## config.mk

```make
export PLATFORM = asap7
export DESIGN_NAME = mpu6050_seq_ctrl
export DESIGN_NICKNAME = d
export VERILOG_FILES = /design/src/rtl/mpu6050_seq_ctrl.sv
export SDC_FILE = /design/constraint.sdc
export NUM_CORES = 1
export LEC_CHECK = 0
export ABC_AREA = 1
export ABC_CLOCK_PERIOD_IN_PS = 500
export BUFFER_PORTS_ARGS = -buffer_cell BUFx4_ASAP7_75t_R
export CORE_ASPECT_RATIO = 0.9
export CORE_UTILIZATION = 50
export CORNER = WC
export CTS_CLUSTER_SIZE = 12
export DETAILED_ROUTE_END_ITERATION = 10
export PLACE_DENSITY = 0.73
export SETUP_SLACK_MARGIN = 15.0
export SYNTH_ARGS = -nofsm -noshare
export SYNTH_HDL_FRONTEND = slang
export SYNTH_SLANG_ARGS = --single-unit
```

## constraint.sdc

```tcl
# times in ps, capacitances in fF
create_clock -name clk_50 -period 500 [get_ports clk_50]
set_input_delay 100 -clock clk_50 [delete_from_list [all_inputs] [get_ports clk_50]]
set_output_delay 100 -clock clk_50 [all_outputs]
set_load 1 [all_outputs]
```

## src/rtl/mpu6050_seq_ctrl.sv

```systemverilog
// ---------------------------------------------------------------------------
// mpu6050_seq_ctrl
//
// Purpose:
//   Sequencer that owns the register-select/start interface of the I2C master
//   wrapper. When enabled, it brings up the MPU6050 in four steps: device
//   reset, a settle wait, wake, and a WHO_AM_I check. After that it runs a
//   periodic 12-byte accel/gyro burst. Each complete burst is assembled into
//   six signed 16-bit samples, which are published with a one-cycle valid
//   pulse.
//
// Ports:
//   clk_50        in   system clock
//   rst           in   synchronous active-high reset
//   en            in   run enable (level)
//   cmd_start     out  one-cycle request to the I2C master
//   cmd_sel       out  [3:0] register selector, stable until cmd_done
//   cmd_busy      in   master busy
//   cmd_done      in   one-cycle transaction-complete pulse
//   cmd_nack      in   slave NACK, qualified by cmd_done
//   rd_data       in   [7:0] read byte, qualified by cmd_done
//   accel_x/y/z   out  [15:0] signed accelerometer samples
//   gyro_x/y/z    out  [15:0] signed gyro samples
//   sample_valid  out  one-cycle pulse when all six samples update
//   init_done     out  bring-up succeeded, cleared by en low or error
//   err           out  sticky error
//   err_code      out  [1:0] 0 none, 1 retries exhausted, 2 WHO_AM_I mismatch
//   overrun       out  sticky: a sample tick hit an in-progress burst
// ---------------------------------------------------------------------------
`timescale 1ns/1ps
module mpu6050_seq_ctrl #(
  parameter int          SAMPLE_DIV     = 500000,
  parameter int          RESET_WAIT_CYC = 5000000,
  parameter int          TIMEOUT_CYC    = 100000,
  parameter int          MAX_RETRY      = 3,
  parameter logic [7:0]  WHO_AM_I_VAL   = 8'h68
) (
  input  logic        clk_50,
  input  logic        rst,
  input  logic        en,
  output logic        cmd_start,
  output logic [3:0]  cmd_sel,
  input  logic        cmd_busy,
  input  logic        cmd_done,
  input  logic        cmd_nack,
  input  logic [7:0]  rd_data,
  output logic [15:0] accel_x,
  output logic [15:0] accel_y,
  output logic [15:0] accel_z,
  output logic [15:0] gyro_x,
  output logic [15:0] gyro_y,
  output logic [15:0] gyro_z,
  output logic        sample_valid,
  output logic        init_done,
  output logic        err,
  output logic [1:0]  err_code,
  output logic        overrun
);

  localparam int DIV_W  = $clog2(SAMPLE_DIV + 1);
  localparam int WAIT_W = $clog2(RESET_WAIT_CYC + 1);
  localparam int TO_W   = $clog2(TIMEOUT_CYC + 1);
  localparam int RTRY_W = $clog2(MAX_RETRY + 2);

  localparam logic [DIV_W-1:0]  DIV_LAST   = DIV_W'(SAMPLE_DIV - 1);
  localparam logic [WAIT_W-1:0] WAIT_LAST  = WAIT_W'(RESET_WAIT_CYC - 1);
  localparam logic [TO_W-1:0]   TO_LAST    = TO_W'(TIMEOUT_CYC - 1);
  localparam logic [RTRY_W-1:0] RETRY_LAST = RTRY_W'(MAX_RETRY);

  typedef enum logic [3:0] {
    S_OFF,
    S_DEV_RST,
    S_RST_WAIT,
    S_WAKE,
    S_WHOAMI,
    S_IDLE,
    S_BURST,
    S_PUBLISH,
    S_ERROR
  } state_t;

  state_t             state_q,        state_d;
  logic               pend_q,         pend_d;
  logic [TO_W-1:0]    timer_q,        timer_d;
  logic [RTRY_W-1:0]  retry_q,        retry_d;
  logic [WAIT_W-1:0]  wait_q,         wait_d;
  logic [DIV_W-1:0]   div_q,          div_d;
  logic [3:0]         idx_q,          idx_d;
  logic [95:0]        buf_q,          buf_d;
  logic               cmd_start_q,    cmd_start_d;
  logic [3:0]         cmd_sel_q,      cmd_sel_d;
  logic [15:0]        accel_x_q,      accel_x_d;
  logic [15:0]        accel_y_q,      accel_y_d;
  logic [15:0]        accel_z_q,      accel_z_d;
  logic [15:0]        gyro_x_q,       gyro_x_d;
  logic [15:0]        gyro_y_q,       gyro_y_d;
  logic [15:0]        gyro_z_q,       gyro_z_d;
  logic               sample_valid_q, sample_valid_d;
  logic               init_done_q,    init_done_d;
  logic               err_q,          err_d;
  logic [1:0]         err_code_q,     err_code_d;
  logic               overrun_q,      overrun_d;

  logic               tick;
  logic               go_off;
  logic [3:0]         cmd_code;

  // Selector for the command belonging to the current state. Burst reads
  // walk 0x4..0xF following the byte index.
  always_comb begin
    cmd_code = 4'h0;
    case (state_q)
      S_DEV_RST: cmd_code = 4'h2;
      S_WAKE:    cmd_code = 4'h3;
      S_WHOAMI:  cmd_code = 4'h1;
      S_BURST:   cmd_code = 4'h4 + idx_q;
      default:   cmd_code = 4'h0;
    endcase
  end

  // Next-state logic. Every command state shares the same issue/wait/retry
  // handshake. pend_q separates "waiting to issue" from "waiting for done".
  // A transaction in flight is always allowed to finish (done or timeout)
  // before the enable drop is honoured.
  always_comb begin
    state_d        = state_q;
    pend_d         = pend_q;
    timer_d        = timer_q;
    retry_d        = retry_q;
    wait_d         = wait_q;
    div_d          = div_q;
    idx_d          = idx_q;
    buf_d          = buf_q;
    cmd_start_d    = 1'b0;
    cmd_sel_d      = cmd_sel_q;
    accel_x_d      = accel_x_q;
    accel_y_d      = accel_y_q;
    accel_z_d      = accel_z_q;
    gyro_x_d       = gyro_x_q;
    gyro_y_d       = gyro_y_q;
    gyro_z_d       = gyro_z_q;
    sample_valid_d = 1'b0;
    init_done_d    = init_done_q;
    err_d          = err_q;
    err_code_d     = err_code_q;
    overrun_d      = overrun_q;
    go_off         = 1'b0;

    tick = (div_q == DIV_LAST);

    // The sample divider runs only once the device is up. It is parked at
    // zero everywhere else, so the first tick lands a full period after
    // bring-up.
    if (state_q == S_IDLE || state_q == S_BURST || state_q == S_PUBLISH) begin
      div_d = tick ? '0 : div_q + DIV_W'(1);
    end else begin
      div_d = '0;
    end

    // A tick that arrives before the previous burst has been published is
    // dropped and only flagged.
    if (tick && (state_q == S_BURST || state_q == S_PUBLISH)) begin
      overrun_d = 1'b1;
    end

    if (!en) begin
      init_done_d = 1'b0;
    end

    case (state_q)
      S_OFF: begin
        if (en) begin
          state_d = S_DEV_RST;
        end
      end

      S_RST_WAIT: begin
        if (!en) begin
          go_off = 1'b1;
        end else if (wait_q == WAIT_LAST) begin
          wait_d  = '0;
          state_d = S_WAKE;
        end else begin
          wait_d = wait_q + WAIT_W'(1);
        end
      end

      S_IDLE: begin
        if (!en) begin
          go_off = 1'b1;
        end else if (tick) begin
          idx_d   = 4'd0;
          state_d = S_BURST;
        end
      end

      S_PUBLISH: begin
        if (!en) begin
          go_off = 1'b1;
        end else begin
          // Byte 2k is the high byte and byte 2k+1 the low byte of sample k.
          accel_x_d      = {buf_q[7:0],   buf_q[15:8]};
          accel_y_d      = {buf_q[23:16], buf_q[31:24]};
          accel_z_d      = {buf_q[39:32], buf_q[47:40]};
          gyro_x_d       = {buf_q[55:48], buf_q[63:56]};
          gyro_y_d       = {buf_q[71:64], buf_q[79:72]};
          gyro_z_d       = {buf_q[87:80], buf_q[95:88]};
          sample_valid_d = 1'b1;
          state_d        = S_IDLE;
        end
      end

      S_ERROR: begin
        if (!en) begin
          go_off = 1'b1;
        end
      end

      S_DEV_RST, S_WAKE, S_WHOAMI, S_BURST: begin
        if (!pend_q) begin
          if (!en) begin
            go_off = 1'b1;
          end else if (!cmd_busy) begin
            cmd_start_d = 1'b1;
            cmd_sel_d   = cmd_code;
            pend_d      = 1'b1;
            timer_d     = '0;
          end
        end else begin
          timer_d = timer_q + TO_W'(1);
          if (cmd_done || timer_q == TO_LAST) begin
            pend_d = 1'b0;
            if (!en) begin
              go_off = 1'b1;
            end else if (cmd_done && !cmd_nack) begin
              retry_d = '0;
              case (state_q)
                S_DEV_RST: begin
                  wait_d  = '0;
                  state_d = S_RST_WAIT;
                end
                S_WAKE: begin
                  state_d = S_WHOAMI;
                end
                S_WHOAMI: begin
                  if (rd_data == WHO_AM_I_VAL) begin
                    init_done_d = 1'b1;
                    div_d       = '0;
                    state_d     = S_IDLE;
                  end else begin
                    // A wrong identity is not a bus problem, so no retry.
                    state_d     = S_ERROR;
                    err_d       = 1'b1;
                    err_code_d  = 2'd2;
                    init_done_d = 1'b0;
                  end
                end
                S_BURST: begin
                  buf_d[{idx_q, 3'b000} +: 8] = rd_data;
                  if (idx_q == 4'd11) begin
                    state_d = S_PUBLISH;
                  end else begin
                    idx_d = idx_q + 4'd1;
                  end
                end
                default: begin
                  state_d = S_OFF;
                end
              endcase
            end else if (retry_q == RETRY_LAST) begin
              state_d     = S_ERROR;
              err_d       = 1'b1;
              err_code_d  = 2'd1;
              init_done_d = 1'b0;
              retry_d     = '0;
            end else begin
              retry_d = retry_q + RTRY_W'(1);
            end
          end
        end
      end

      default: begin
        state_d = S_OFF;
      end
    endcase

    // Returning to OFF clears all status. The sample outputs are
    // deliberately left alone.
    if (go_off) begin
      state_d     = S_OFF;
      pend_d      = 1'b0;
      timer_d     = '0;
      retry_d     = '0;
      wait_d      = '0;
      idx_d       = 4'd0;
      init_done_d = 1'b0;
      err_d       = 1'b0;
      err_code_d  = 2'd0;
      overrun_d   = 1'b0;
    end
  end

  // State and output registers. The reset is synchronous and does not wait
  // for an outstanding master transaction.
  always_ff @(posedge clk_50) begin
    if (rst) begin
      state_q        <= S_OFF;
      pend_q         <= 1'b0;
      timer_q        <= '0;
      retry_q        <= '0;
      wait_q         <= '0;
      div_q          <= '0;
      idx_q          <= 4'd0;
      buf_q          <= '0;
      cmd_start_q    <= 1'b0;
      cmd_sel_q      <= 4'h0;
      accel_x_q      <= 16'h0;
      accel_y_q      <= 16'h0;
      accel_z_q      <= 16'h0;
      gyro_x_q       <= 16'h0;
      gyro_y_q       <= 16'h0;
      gyro_z_q       <= 16'h0;
      sample_valid_q <= 1'b0;
      init_done_q    <= 1'b0;
      err_q          <= 1'b0;
      err_code_q     <= 2'd0;
      overrun_q      <= 1'b0;
    end else begin
      state_q        <= state_d;
      pend_q         <= pend_d;
      timer_q        <= timer_d;
      retry_q        <= retry_d;
      wait_q         <= wait_d;
      div_q          <= div_d;
      idx_q          <= idx_d;
      buf_q          <= buf_d;
      cmd_start_q    <= cmd_start_d;
      cmd_sel_q      <= cmd_sel_d;
      accel_x_q      <= accel_x_d;
      accel_y_q      <= accel_y_d;
      accel_z_q      <= accel_z_d;
      gyro_x_q       <= gyro_x_d;
      gyro_y_q       <= gyro_y_d;
      gyro_z_q       <= gyro_z_d;
      sample_valid_q <= sample_valid_d;
      init_done_q    <= init_done_d;
      err_q          <= err_d;
      err_code_q     <= err_code_d;
      overrun_q      <= overrun_d;
    end
  end

  assign cmd_start    = cmd_start_q;
  assign cmd_sel      = cmd_sel_q;
  assign accel_x      = accel_x_q;
  assign accel_y      = accel_y_q;
  assign accel_z      = accel_z_q;
  assign gyro_x       = gyro_x_q;
  assign gyro_y       = gyro_y_q;
  assign gyro_z       = gyro_z_q;
  assign sample_valid = sample_valid_q;
  assign init_done    = init_done_q;
  assign err          = err_q;
  assign err_code     = err_code_q;
  assign overrun      = overrun_q;

endmodule

```

==> run_summary.xml, run 1 <==
<?xml version="1.0" encoding="UTF-8"?>
<metrics>
  <group name="job">
    <metric name="timing.max_cap.violations" unit="">0</metric>
  </group>
  <group name="synth">
    <metric name="yosys.cell_types.count" unit="">39</metric>
    <metric name="synth_flop_cell" unit="">DFFHQNx1_ASAP7_75t_R</metric>
    <metric name="synthesis.area" unit="um^2">201.6</metric>
    <metric name="ys_ff_latch" unit="">274</metric>
    <metric name="syn-mean-instance-area" unit="um^2">0.1184</metric>
    <metric name="synth.yosys.seq_area_share" unit="%">39.63</metric>
    <metric name="netlist_instances" unit="">1703</metric>
    <metric name="synth_nets" unit="">1717</metric>
    <metric name="async_flop_share" unit="%">0</metric>
    <metric name="ys_warn_count" unit="">1</metric>
  </group>
  <group name="timing">
    <metric name="timing.fmax" unit="MHz">2069</metric>
    <metric name="rsz0062_at_grt" unit="">true</metric>
    <metric name="fin_tns_setup" unit="ps">0</metric>
    <metric name="post-route-worst-setup-slack" unit="ps">16.79</metric>
    <metric name="final.period_utilization" unit="%">96.64</metric>
    <metric name="final.setup_skew" unit="ps">12.22</metric>
    <metric name="hold_ws" unit="ps">15.44</metric>
    <metric name="hold_violations" unit="">0</metric>
    <metric name="worstMarginPinSlew" unit="ps">281.2</metric>
    <metric name="finalSetupViolations" unit="">0</metric>
    <metric name="post-route-min-period" unit="ps">483.2</metric>
    <metric name="slew_violations" unit="">0</metric>
    <metric name="slew-limit-headroom" unit="%">12.14</metric>
  </group>
  <group name="routing">
    <metric name="wl_m4" unit="um">341</metric>
    <metric name="initial_detailed_routing_violation_count" unit="">435</metric>
    <metric name="m3_wirelength" unit="um">1830</metric>
    <metric name="antenna_left" unit="">0</metric>
    <metric name="firstDrtPassIters" unit="">4</metric>
    <metric name="drcViolationCount" unit="">0</metric>
    <metric name="final_wl" unit="um">3761</metric>
    <metric name="post_drt_wl_per_cell" unit="um">1.977</metric>
    <metric name="wirelength_m2" unit="um">1478</metric>
    <metric name="avgViaCountPerCell" unit="">6.932</metric>
    <metric name="detailroute.via_count" unit="">13180</metric>
  </group>
  <group name="power_and_ir_drop">
    <metric name="p_leak" unit="uW">3.302</metric>
    <metric name="power_per_cell_area" unit="nW/um^2">4916</metric>
    <metric name="ir_drop" unit="mV">2.301</metric>
  </group>
  <group name="floorplanning">
    <metric name="die_area" unit="um^2">487.7</metric>
    <metric name="floorplan.die.height" unit="um">21.05</metric>
    <metric name="die_x" unit="um">23.17</metric>
    <metric name="initial_standard_cell_utilization_of_the_core" unit="%">50.53</metric>
    <metric name="floorplan.io_pins" unit="">121</metric>
    <metric name="design.core.area" unit="um^2">399.1</metric>
    <metric name="floorplan.rows" unit="">70</metric>
  </group>
  <group name="worst_setup_path">
    <metric name="timing.critical_path.fanout_max" unit="">17</metric>
    <metric name="critPathCaptureType" unit="">register</metric>
    <metric name="worst_r2r_path_depth" unit="">12</metric>
    <metric name="worst_ep_arrival_time" unit="ps">598</metric>
    <metric name="critical_path_required" unit="ps">614</metric>
    <metric name="launching_element_type_of_the_critical_path" unit="">register</metric>
    <metric name="critPathKind" unit="">register to register</metric>
  </group>
  <group name="clock_network">
    <metric name="htree_num_levels" unit="">2</metric>
    <metric name="worstSkewPairLatency" unit="ps">141</metric>
    <metric name="ctsLongestPathBuffers" unit="">3</metric>
    <metric name="clk_root_buffer_cell" unit="">BUFx4_ASAP7_75t_R</metric>
    <metric name="cts.reportedPaths.clkPinSlew" unit="ps">22</metric>
    <metric name="cts_tree" unit="">done</metric>
    <metric name="cts_inserted_buffers" unit="">35</metric>
    <metric name="cts.sinks" unit="">274</metric>
  </group>
  <group name="hold_path">
    <metric name="hold_class" unit="">input pin to register</metric>
    <metric name="whs_path_depth" unit="">3</metric>
  </group>
  <group name="finish">
    <metric name="nets" unit="">1755</metric>
    <metric name="n_antenna_cell" unit="">0</metric>
    <metric name="non_filler_cells_in_the_finished_layout" unit="">1902</metric>
    <metric name="fill_cell_total_of_the_finished_layout" unit="">2045</metric>
    <metric name="mostFrequentLayoutCell" unit="">INVx1_ASAP7_75t_R</metric>
    <metric name="layout.cells.most_common_list" unit="">INVx1_ASAP7_75t_R, DFFHQNx1_ASAP7_75t_R, NAND2x1_ASAP7_75t_R</metric>
    <metric name="area_delta_synth_final" unit="%">9.025</metric>
    <metric name="share_of_post_route_cells_with_drive_strength_above_1" unit="%">30.70</metric>
  </group>
  <group name="place">
    <metric name="hpwlAfterDp" unit="um">2725</metric>
    <metric name="dpl.cell_count" unit="">1826</metric>
    <metric name="buffer_ports.inserted" unit="">120</metric>
    <metric name="pre_cts_ws" unit="ps">-0.2224</metric>
    <metric name="finalWeightedCongestion" unit="">0.5587</metric>
  </group>
  <group name="global_route">
    <metric name="grt_start_max_net_pins" unit="">91</metric>
    <metric name="grtUsageTotal" unit="%">9.124</metric>
    <metric name="grt_overflow_total" unit="">0</metric>
    <metric name="grt_pass1_vias" unit="">12160</metric>
    <metric name="global_route_wire_length_before_repair" unit="um">5888</metric>
  </group>
  <group name="run_status">
    <metric name="status" unit="">completed</metric>
  </group>
</metrics>
-- final timing paths --
path                            slack, ps               startpoint                        to
worst min-delay path                   15               rd_data[3]    buf_q[51]$_SDFFE_PP0P_
worst min register to register         78   buf_q[94]$_SDFFE_PP0P_    buf_q[94]$_SDFFE_PP0P_
worst max register to register         17  state_q[2]$_SDFFE_PP0P_  timer_q[10]$_SDFFE_PP0P_
worst max-delay path                   17  state_q[2]$_SDFFE_PP0P_  timer_q[10]$_SDFFE_PP0P_
-- cell families after synthesis --
family	Yosys count	share of synthesized area [%]
buf+inv	529	14.89
simple gates	527	24.76
compound gates	362	19.85
flops	274	39.63
xor+xnor	11	0.8750
-- Yosys cell counts (all sizes together) (9+ instances only) --
cell type | instances | area share [%]
AND2 | 51 | 2.2
AND3 | 84 | 3.6
AND4 | 15 | 0.76
AO21 | 73 | 3.2
AOI21 | 56 | 3.2
AOI211 | 9 | 0.78
BUF | 209 | 7.8
DFFHQN | 274 | 40
INV | 320 | 7.0
NAND2 | 211 | 9.3
NAND3 | 23 | 1.8
NOR2 | 97 | 4.4
NOR3 | 12 | 1.1
OA21 | 51 | 2.6
OA211 | 128 | 7.4
OAI21 | 38 | 2.2
OR3 | 20 | 0.87
OR4 | 10 | 0.51
XOR2 | 10 | 0.80
-- flip-flops by register name, summed over array words and instances (netlist names), 4 cells and up --
signal,cells
buf_q,96
wait_q,23
div_q,19
timer_q,17
accel_x,16
accel_y,16
accel_z,16
gyro_x,16
gyro_y,16
gyro_z,16
cmd_sel,4
idx_q,4
state_q,4
-- power breakdown --
group / leakage (uW) / internal (uW) / switching [uW]
clock network: 0.160 / 253 / 178
registers: 0.685 / 515 / 2.00
logic: 2.46 / 43.4 / 85.8
total: 3.30 / 812 / 266
-- area by class of cell --
cell class | count | area (um^2) | share of cell area (%)
well taps | 140 | 4.082 | 1.857
repair buffers | 208 | 20.50 | 9.325
flip-flops and latches | 274 | 79.90 | 36.35
multi-input cells | 902 | 92.31 | 41.99
inverters | 320 | 14.30 | 6.507
clock buffers | 57 | 8.661 | 3.940
clock inverters | 1 | 0.07290 | 0.03316
-- routing by layer --
layer | vias up | GRT usage [%] | share of wire, %
M7 | - | 0 | 0
M6 | 0 | 0 | 0
M3 | 613 | 18.55 | 49
M5 | 0 | 2.065 | 3.0
M2 | 7057 | 21.74 | 39
M4 | 136 | 1.965 | 9.1
M1 | 5378 | - | -
-- critical path, cell delays in order (launching register included) --
cell and delay, ps:
DFFHQNx1_ASAP7_75t_R 95, INVx2_ASAP7_75t_R 26, NAND2x2_ASAP7_75t_R 26, INVx2_ASAP7_75t_R 23, NAND2x2_ASAP7_75t_R 24, NAND2x2_ASAP7_75t_R 32
BUFx6f_ASAP7_75t_R 37, OAI21x1_ASAP7_75t_R 13, NAND2x1_ASAP7_75t_R 20, AOI21x1_ASAP7_75t_R 57, INVx4_ASAP7_75t_R 27, BUFx12f_ASAP7_75t_R 39
AOI21x1_ASAP7_75t_R 26
-- through the flow --
step	utilization [%]	total power, uW	area [um^2]
after global routing	55.09	1109	219.8
final	55.09	1081	219.8
after CTS	54.54	1073	217.6
after detailed placement	52.31	653.1	208.7
after global placement	52.31	652.1	208.7
after floorplan	-	633.4	201.8
-- repair_timing --
action	in CTS	in global routing
pin swaps	1	6
setup buffers	0	14
resized for setup	5	24
setup endpoints to repair	17	148
hold buffers	0	0
cloned	1	3
(Power assumes the default switching activity.)
==> run 2: changes to the inputs <==
--- a/config.mk
+++ b/config.mk
@@ -13,7 +13,7 @@
 export CORNER = WC
 export CTS_CLUSTER_SIZE = 12
 export DETAILED_ROUTE_END_ITERATION = 10
-export PLACE_DENSITY = 0.73
+export PLACE_DENSITY = 0.69
 export SETUP_SLACK_MARGIN = 15.0
 export SYNTH_ARGS = -nofsm -noshare
 export SYNTH_HDL_FRONTEND = slang
==> run_summary.xml, run 2 (same netlist as run 1, synthesis figures left out) <==
<?xml version="1.0" encoding="UTF-8"?>
<metrics>
  <group name="run_status">
    <metric name="status" unit="">completed</metric>
  </group>
  <group name="timing">
    <metric name="finalSetupViolations" unit="">0</metric>
    <metric name="final.setup_skew" unit="ps">13.11</metric>
    <metric name="hold_violations" unit="">0</metric>
    <metric name="rsz0062_at_grt" unit="">true</metric>
    <metric name="timing.fmax" unit="MHz">2060</metric>
    <metric name="slew_violations" unit="">0</metric>
    <metric name="slew-limit-headroom" unit="%">24.20</metric>
    <metric name="final.period_utilization" unit="%">97.09</metric>
    <metric name="post-route-min-period" unit="ps">485.4</metric>
    <metric name="worstMarginPinSlew" unit="ps">242.6</metric>
  </group>
  <group name="global_route">
    <metric name="global_route_wire_length_before_repair" unit="um">5998</metric>
    <metric name="grt_pass1_vias" unit="">12270</metric>
    <metric name="grt_start_max_net_pins" unit="">116</metric>
    <metric name="grt_overflow_total" unit="">0</metric>
    <metric name="grtUsageTotal" unit="%">9.293</metric>
  </group>
  <group name="finish">
    <metric name="fill_cell_total_of_the_finished_layout" unit="">2114</metric>
    <metric name="largest_register" unit="">buf_q</metric>
    <metric name="flip_flop_count_of_the_largest_register_all_copies_and_words_added" unit="">96</metric>
    <metric name="share_of_post_route_cells_with_drive_strength_above_1" unit="%">30.92</metric>
    <metric name="reg_top3" unit="">buf_q: 96 flops, wait_q: 23 flops, div_q: 19 flops</metric>
    <metric name="nets" unit="">1758</metric>
    <metric name="layout.cell_area.non_filler" unit="um^2">220.2</metric>
    <metric name="n_antenna_cell" unit="">0</metric>
    <metric name="area_delta_synth_final" unit="%">9.213</metric>
    <metric name="layout.cells.most_common_list" unit="">INVx1_ASAP7_75t_R, DFFHQNx1_ASAP7_75t_R, NAND2x1_ASAP7_75t_R</metric>
    <metric name="mostFrequentLayoutCell" unit="">INVx1_ASAP7_75t_R</metric>
  </group>
  <group name="power_and_ir_drop">
    <metric name="p_leak" unit="uW">3.310</metric>
    <metric name="ir_drop" unit="mV">2.248</metric>
    <metric name="power.total" unit="uW">1088</metric>
    <metric name="power_per_cell_area" unit="nW/um^2">4939</metric>
  </group>
  <group name="worst_setup_path">
    <metric name="critical_path_required" unit="ps">618</metric>
    <metric name="critical_path.startpoint" unit="">state_q[3]$_SDFFE_PP0P_</metric>
    <metric name="critical-path-top-delay-family" unit="">simple AND/OR/NAND/NOR gates</metric>
    <metric name="timing.critical_path.cells" unit="">NAND2x1 -&gt; NOR2x1 -&gt; INVx2 -&gt; NAND2x2 -&gt; INVx2 -&gt; NOR2x2 -&gt; NOR2x2 -&gt; BUFx3 -&gt; AND3x1 -&gt; XOR2x2 -&gt; NOR2x1</metric>
    <metric name="launching_element_type_of_the_critical_path" unit="">register</metric>
    <metric name="cpPeakStageDelay" unit="ps">101</metric>
    <metric name="crit-reg2reg-launch" unit="">state_q[3]$_SDFFE_PP0P_</metric>
    <metric name="rrSetupSlack" unit="ps">15</metric>
    <metric name="critPathKind" unit="">register to register</metric>
    <metric name="timing.critical_path.fanout_max" unit="">8</metric>
    <metric name="timing.critical_path.buf_inv" unit="">3</metric>
    <metric name="regToRegEndpoint" unit="">wait_q[13]$_SDFFE_PP0P_</metric>
    <metric name="worst_ep_arrival_time" unit="ps">603</metric>
    <metric name="worst_r2r_path_depth" unit="">11</metric>
    <metric name="critPathCaptureType" unit="">register</metric>
    <metric name="slowest_stage" unit="">DFFHQNx1_ASAP7_75t_R</metric>
  </group>
  <group name="floorplanning">
    <metric name="floorplan.die.height" unit="um">21.05</metric>
    <metric name="die_x" unit="um">23.17</metric>
    <metric name="floorplan.rows" unit="">70</metric>
    <metric name="design.core.area" unit="um^2">399.1</metric>
    <metric name="die_area" unit="um^2">487.7</metric>
    <metric name="floorplan.io_pins" unit="">121</metric>
    <metric name="initial_standard_cell_utilization_of_the_core" unit="%">50.53</metric>
  </group>
  <group name="hold_path">
    <metric name="holdCritStartpoint" unit="">rst</metric>
    <metric name="timing.hold.worst_endpoint" unit="">cmd_sel[3]$_SDFFE_PP0P_</metric>
    <metric name="hold_class" unit="">input pin to register</metric>
    <metric name="whs_path_depth" unit="">3</metric>
  </group>
  <group name="clock_network">
    <metric name="cts_inserted_buffers" unit="">35</metric>
    <metric name="cts_tree" unit="">done</metric>
    <metric name="ctsLongestPathBuffers" unit="">3</metric>
    <metric name="cts.reportedPaths.clkPinSlew" unit="ps">24</metric>
    <metric name="htree_num_levels" unit="">2</metric>
    <metric name="worstSkewPairLatency" unit="ps">142</metric>
    <metric name="cts.sinks" unit="">274</metric>
    <metric name="clk_root_buffer_cell" unit="">BUFx4_ASAP7_75t_R</metric>
  </group>
  <group name="place">
    <metric name="hpwlAfterDp" unit="um">2698</metric>
    <metric name="buffer_ports.inserted" unit="">120</metric>
    <metric name="placed_cell_area" unit="um^2">208.8</metric>
    <metric name="finalWeightedCongestion" unit="">0.5810</metric>
  </group>
  <group name="routing">
    <metric name="wl_m4" unit="um">307</metric>
    <metric name="post_drt_wl_per_cell" unit="um">1.975</metric>
    <metric name="wirelength_m2" unit="um">1508</metric>
    <metric name="firstDrtPassIters" unit="">4</metric>
    <metric name="final_wl" unit="um">3764</metric>
    <metric name="initial_detailed_routing_violation_count" unit="">460</metric>
    <metric name="avgViaCountPerCell" unit="">6.946</metric>
    <metric name="drcViolationCount" unit="">0</metric>
    <metric name="detailroute.via_count" unit="">13240</metric>
    <metric name="antenna_left" unit="">0</metric>
    <metric name="m3_wirelength" unit="um">1842</metric>
  </group>
  <group name="job">
    <metric name="timing.max_cap.violations" unit="">0</metric>
  </group>
</metrics>
run 2: changes by cell type in the layout (fill, tap and decap cells not counted), moves of 2 or more:
cell	delta
BUFx2_ASAP7_75t_R	+3
BUFx3_ASAP7_75t_R	-3
BUFx4f_ASAP7_75t_R	+5
BUFx6f_ASAP7_75t_R	+3
BUFx10_ASAP7_75t_R	-3
INVx3_ASAP7_75t_R	-2
run 2: worst max path at each step:
stage / cells past startpoint / slack, ps / endpoint
2_1_floorplan: 11 / 3 / err_code[1]$_SDFFE_PP0P_
3_3_place_gp: 11 / 2 / wait_q[22]$_SDFFE_PP0P_
3_5_place_dp: 11 / -6 / wait_q[22]$_SDFFE_PP0P_
4_1_cts: 9 / 13 / buf_q[3]$_SDFFE_PP0P_
5_1_grt: 11 / 0.0006 / wait_q[13]$_SDFFE_PP0P_
6_report: 11 / 15 / wait_q[13]$_SDFFE_PP0P_
run 2: where the power goes:
group          internal, uW  switching, uW  leakage [uW]
clock                   250            183         0.160
sequential              515           2.36         0.685
combinational          47.8           86.0          2.46
total                   813            271          3.31
run 2: area by class of cell:
type	count	area [um^2]	area share, %
inverter	320	14.30	6.495
multi-input combinational	901	92.22	41.88
timing repair buffer	212	20.70	9.402
clock inverter	2	0.4228	0.1920
tap	140	4.082	1.854
sequential	274	79.90	36.28
clock buffer	57	8.573	3.893
run 2: metrics by stage:
stage | setup slack [ps] | util (%) | TNS (ps) | hold slack, ps | instances
2_1_floorplan | 3.464 | - | 0 | 75.56 | 1703
3_3_place_gp | 1.611 | 52.32 | 0 | 78.88 | 1824
3_5_place_dp | -5.959 | 52.32 | -27.00 | 78.74 | 1824
4_1_cts | 12.60 | 54.82 | 0 | 8.952 | 1895
5_1_grt | 0.0006106 | 55.18 | 0 | 4.776 | 1906
6_report | 14.55 | 55.18 | 0 | 12.18 | 1906
run 2: routing by layer:
metal / global-route usage [%] / share of wire, % / vias up
M1: - / - / 5384
M2: 22.42 / 40 / 7144
M3: 18.73 / 49 / 587
M4: 2.116 / 8.2 / 125
M5: 1.881 / 2.8 / 0
M6: 0 / 0 / 0
M7: 0 / 0 / -
run 2: worst min-delay path, stage by stage:
cell and delay, ps:
BUFx4_ASAP7_75t_R 33, INVx4_ASAP7_75t_R 16, OA21x2_ASAP7_75t_R 26
run 2: timing repair:
item                                    in CTS  in global routing
pin swaps                                    4                  8
endpoints found under the setup margin      54                106
gates resized for setup                      6                 17
setup buffers                               12                  9
cloned                                       0                  2
hold buffers                                 0                  0
==> run 3: changes to the inputs <==
--- a/config.mk
+++ b/config.mk
@@ -7,7 +7,7 @@
 export LEC_CHECK = 0
 export ABC_AREA = 1
 export ABC_CLOCK_PERIOD_IN_PS = 500
-export BUFFER_PORTS_ARGS = -buffer_cell BUFx4_ASAP7_75t_R
+export BUFFER_PORTS_ARGS = -buffer_cell BUFx3_ASAP7_75t_R
 export CORE_ASPECT_RATIO = 0.9
 export CORE_UTILIZATION = 50
 export CORNER = WC
==> run_summary.xml, run 3 (same netlist as run 1, synthesis figures left out) <==
<?xml version="1.0" encoding="UTF-8"?>
<metrics>
  <group name="run_status">
    <metric name="status" unit="">completed</metric>
  </group>
  <group name="finish">
    <metric name="reg_top3" unit="">buf_q: 96 flops, wait_q: 23 flops, div_q: 19 flops</metric>
    <metric name="layout.cells.most_common_list" unit="">INVx1_ASAP7_75t_R, DFFHQNx1_ASAP7_75t_R, NAND2x1_ASAP7_75t_R</metric>
    <metric name="final_core_util" unit="%">54.88</metric>
    <metric name="flip_flop_count_of_the_largest_register_all_copies_and_words_added" unit="">96</metric>
    <metric name="nets" unit="">1766</metric>
    <metric name="share_of_post_route_cells_with_drive_strength_above_1" unit="%">31.00</metric>
    <metric name="n_antenna_cell" unit="">0</metric>
    <metric name="mostFrequentLayoutCell" unit="">INVx1_ASAP7_75t_R</metric>
    <metric name="largest_register" unit="">buf_q</metric>
    <metric name="layout.cell_area.non_filler" unit="um^2">219.0</metric>
    <metric name="area_delta_synth_final" unit="%">8.612</metric>
  </group>
  <group name="worst_setup_path">
    <metric name="slowest_stage" unit="">DFFHQNx1_ASAP7_75t_R</metric>
    <metric name="timing.critical_path.cells" unit="">AND2x2 -&gt; AND3x1 -&gt; BUFx2 -&gt; NOR2x1 -&gt; AND4x1 -&gt; OA21x2</metric>
    <metric name="critPathKind" unit="">register to register</metric>
    <metric name="critPathCaptureType" unit="">register</metric>
    <metric name="timing.critical_path.fanout_max" unit="">12</metric>
    <metric name="critical_path_required" unit="ps">613</metric>
    <metric name="cpPeakStageDelay" unit="ps">112</metric>
    <metric name="worst_ep_arrival_time" unit="ps">589</metric>
    <metric name="launching_element_type_of_the_critical_path" unit="">register</metric>
  </group>
  <group name="power_and_ir_drop">
    <metric name="ir_drop" unit="mV">2.452</metric>
    <metric name="power_per_cell_area" unit="nW/um^2">4983</metric>
    <metric name="power.internal" unit="uW">823.1</metric>
    <metric name="switching_power" unit="uW">265.0</metric>
    <metric name="swShare" unit="%">24.28</metric>
    <metric name="combinationalPowerShare" unit="%">11.9</metric>
    <metric name="p_clk_share" unit="%">40.7</metric>
    <metric name="p_leak" unit="uW">3.239</metric>
    <metric name="power.sequential.fraction" unit="%">47.4</metric>
  </group>
  <group name="floorplanning">
    <metric name="die_x" unit="um">23.17</metric>
    <metric name="floorplan.io_pins" unit="">121</metric>
    <metric name="floorplan.rows" unit="">70</metric>
    <metric name="die_area" unit="um^2">487.7</metric>
    <metric name="floorplan.die.height" unit="um">21.05</metric>
    <metric name="design.core.area" unit="um^2">399.1</metric>
    <metric name="initial_standard_cell_utilization_of_the_core" unit="%">50.53</metric>
  </group>
  <group name="timing">
    <metric name="finalSetupViolations" unit="">0</metric>
    <metric name="final.period_utilization" unit="%">95.07</metric>
    <metric name="timing.fmax" unit="MHz">2104</metric>
    <metric name="fin_tns_setup" unit="ps">0</metric>
    <metric name="worstMarginPinSlew" unit="ps">216.4</metric>
    <metric name="post-route-min-period" unit="ps">475.4</metric>
    <metric name="hold_violations" unit="">0</metric>
    <metric name="rsz0062_at_grt" unit="">true</metric>
    <metric name="final.setup_skew" unit="ps">10.44</metric>
    <metric name="hold_ws" unit="ps">7.287</metric>
    <metric name="slew_violations" unit="">0</metric>
    <metric name="slew-limit-headroom" unit="%">32.37</metric>
  </group>
  <group name="global_route">
    <metric name="grt_start_max_net_pins" unit="">97</metric>
    <metric name="global_route_wire_length_before_repair" unit="um">5913</metric>
    <metric name="grtUsageTotal" unit="%">9.159</metric>
    <metric name="grt_overflow_total" unit="">0</metric>
    <metric name="grt_pass1_vias" unit="">12080</metric>
  </group>
  <group name="job">
    <metric name="timing.max_cap.violations" unit="">0</metric>
  </group>
  <group name="routing">
    <metric name="post_drt_wl_per_cell" unit="um">1.970</metric>
    <metric name="firstDrtPassIters" unit="">4</metric>
    <metric name="antenna_left" unit="">0</metric>
    <metric name="drcViolationCount" unit="">0</metric>
    <metric name="detailroute.via_count" unit="">13110</metric>
    <metric name="initial_detailed_routing_violation_count" unit="">369</metric>
    <metric name="avgViaCountPerCell" unit="">6.850</metric>
    <metric name="final_wl" unit="um">3770</metric>
  </group>
  <group name="place">
    <metric name="buffer_ports.inserted" unit="">120</metric>
    <metric name="placed_cell_area" unit="um^2">207.4</metric>
    <metric name="hpwlAfterDp" unit="um">2721</metric>
    <metric name="finalWeightedCongestion" unit="">0.5677</metric>
  </group>
  <group name="clock_network">
    <metric name="worstSkewPairLatency" unit="ps">139</metric>
    <metric name="cts.reportedPaths.clkPinSlew" unit="ps">22</metric>
    <metric name="cts.sinks" unit="">274</metric>
    <metric name="htree_num_levels" unit="">2</metric>
    <metric name="cts_tree" unit="">done</metric>
    <metric name="cts_inserted_buffers" unit="">35</metric>
    <metric name="ctsLongestPathBuffers" unit="">3</metric>
    <metric name="clk_root_buffer_cell" unit="">BUFx4_ASAP7_75t_R</metric>
  </group>
  <group name="hold_path">
    <metric name="hold_class" unit="">input pin to register</metric>
  </group>
</metrics>
run 3: changes by cell type in the layout (fill, tap and decap cells not counted), sizes merged:
cell / before / now
INV: 321 / 322
CKINVDC: 1 / 0
BUF: 269 / 277
run 3: worst paths after layout:
check	from	end	slack, ps	cells after the start
worst min register to register	buf_q[94]$_SDFFE_PP0P_	buf_q[94]$_SDFFE_PP0P_	79	1
worst max-delay path	idx_q[0]$_SDFFE_PP0P_	buf_q[11]$_SDFFE_PP0P_	25	6
worst min-delay path	rd_data[4]	buf_q[52]$_SDFFE_PP0P_	7	3
worst max register to register	idx_q[0]$_SDFFE_PP0P_	buf_q[11]$_SDFFE_PP0P_	25	6
run 3: per-stage QoR:
stage	setup slack (ps)	cells	power [uW]
5_1_grt	8.567	1914	1121
3_3_place_gp	7.383	1830	649.1
3_5_place_dp	2.157	1830	649.5
4_1_cts	9.557	1892	1084
6_report	24.63	1914	1091
2_1_floorplan	3.464	1703	633.4
run 3: power by group through the flow:
stage,combinational (uW),sequential [uW],clock [uW]
6_report,129,517,444
2_1_floorplan,99.2,534,0
3_3_place_gp,114,535,0
5_1_grt,136,517,468
4_1_cts,116,518,450
3_5_place_dp,114,535,0
run 3: worst max-delay path, delay by kind of cell, from the launching register on:
| family | cells | cell delay (ps) |
|---|---|---|
| compound gates | 1 | 34 |
| buf+inv | 1 | 65 |
| flops | 1 | 112 |
| simple gates | 4 | 237 |
run 3: final cells by class:
cell class,instances,area [um^2]
sequential,274,79.90
timing repair buffer,220,19.62
inverter,320,14.27
clock buffer,57,8.938
multi-input combinational,901,92.03
clock inverter,2,0.1458
tap,140,4.082
fill,2052,180.1
run 3: timing repair:
action / 4_1_cts / 5_1_grt
hold buffers: 0 / 2
gates cloned: 1 / 2
pin swaps: 0 / 7
hold endpoints to repair: 0 / 2
gates resized for setup: 3 / 17
endpoints found under the setup margin: 17 / 102
setup buffers: 2 / 18
run 3: metal layers:
| metal | track usage (%) | up-vias | wire length [um] |
|---|---|---|---|
| M1 | - | 5400 | - |
| M2 | 21.74 | 6966 | 1498 |
| M3 | 18.59 | 633 | 1818 |
| M4 | 2.284 | 112 | 348 |
| M5 | 1.881 | 0 | 104 |
| M6 | 0 | 0 | 0 |
| M7 | 0 | - | 0 |
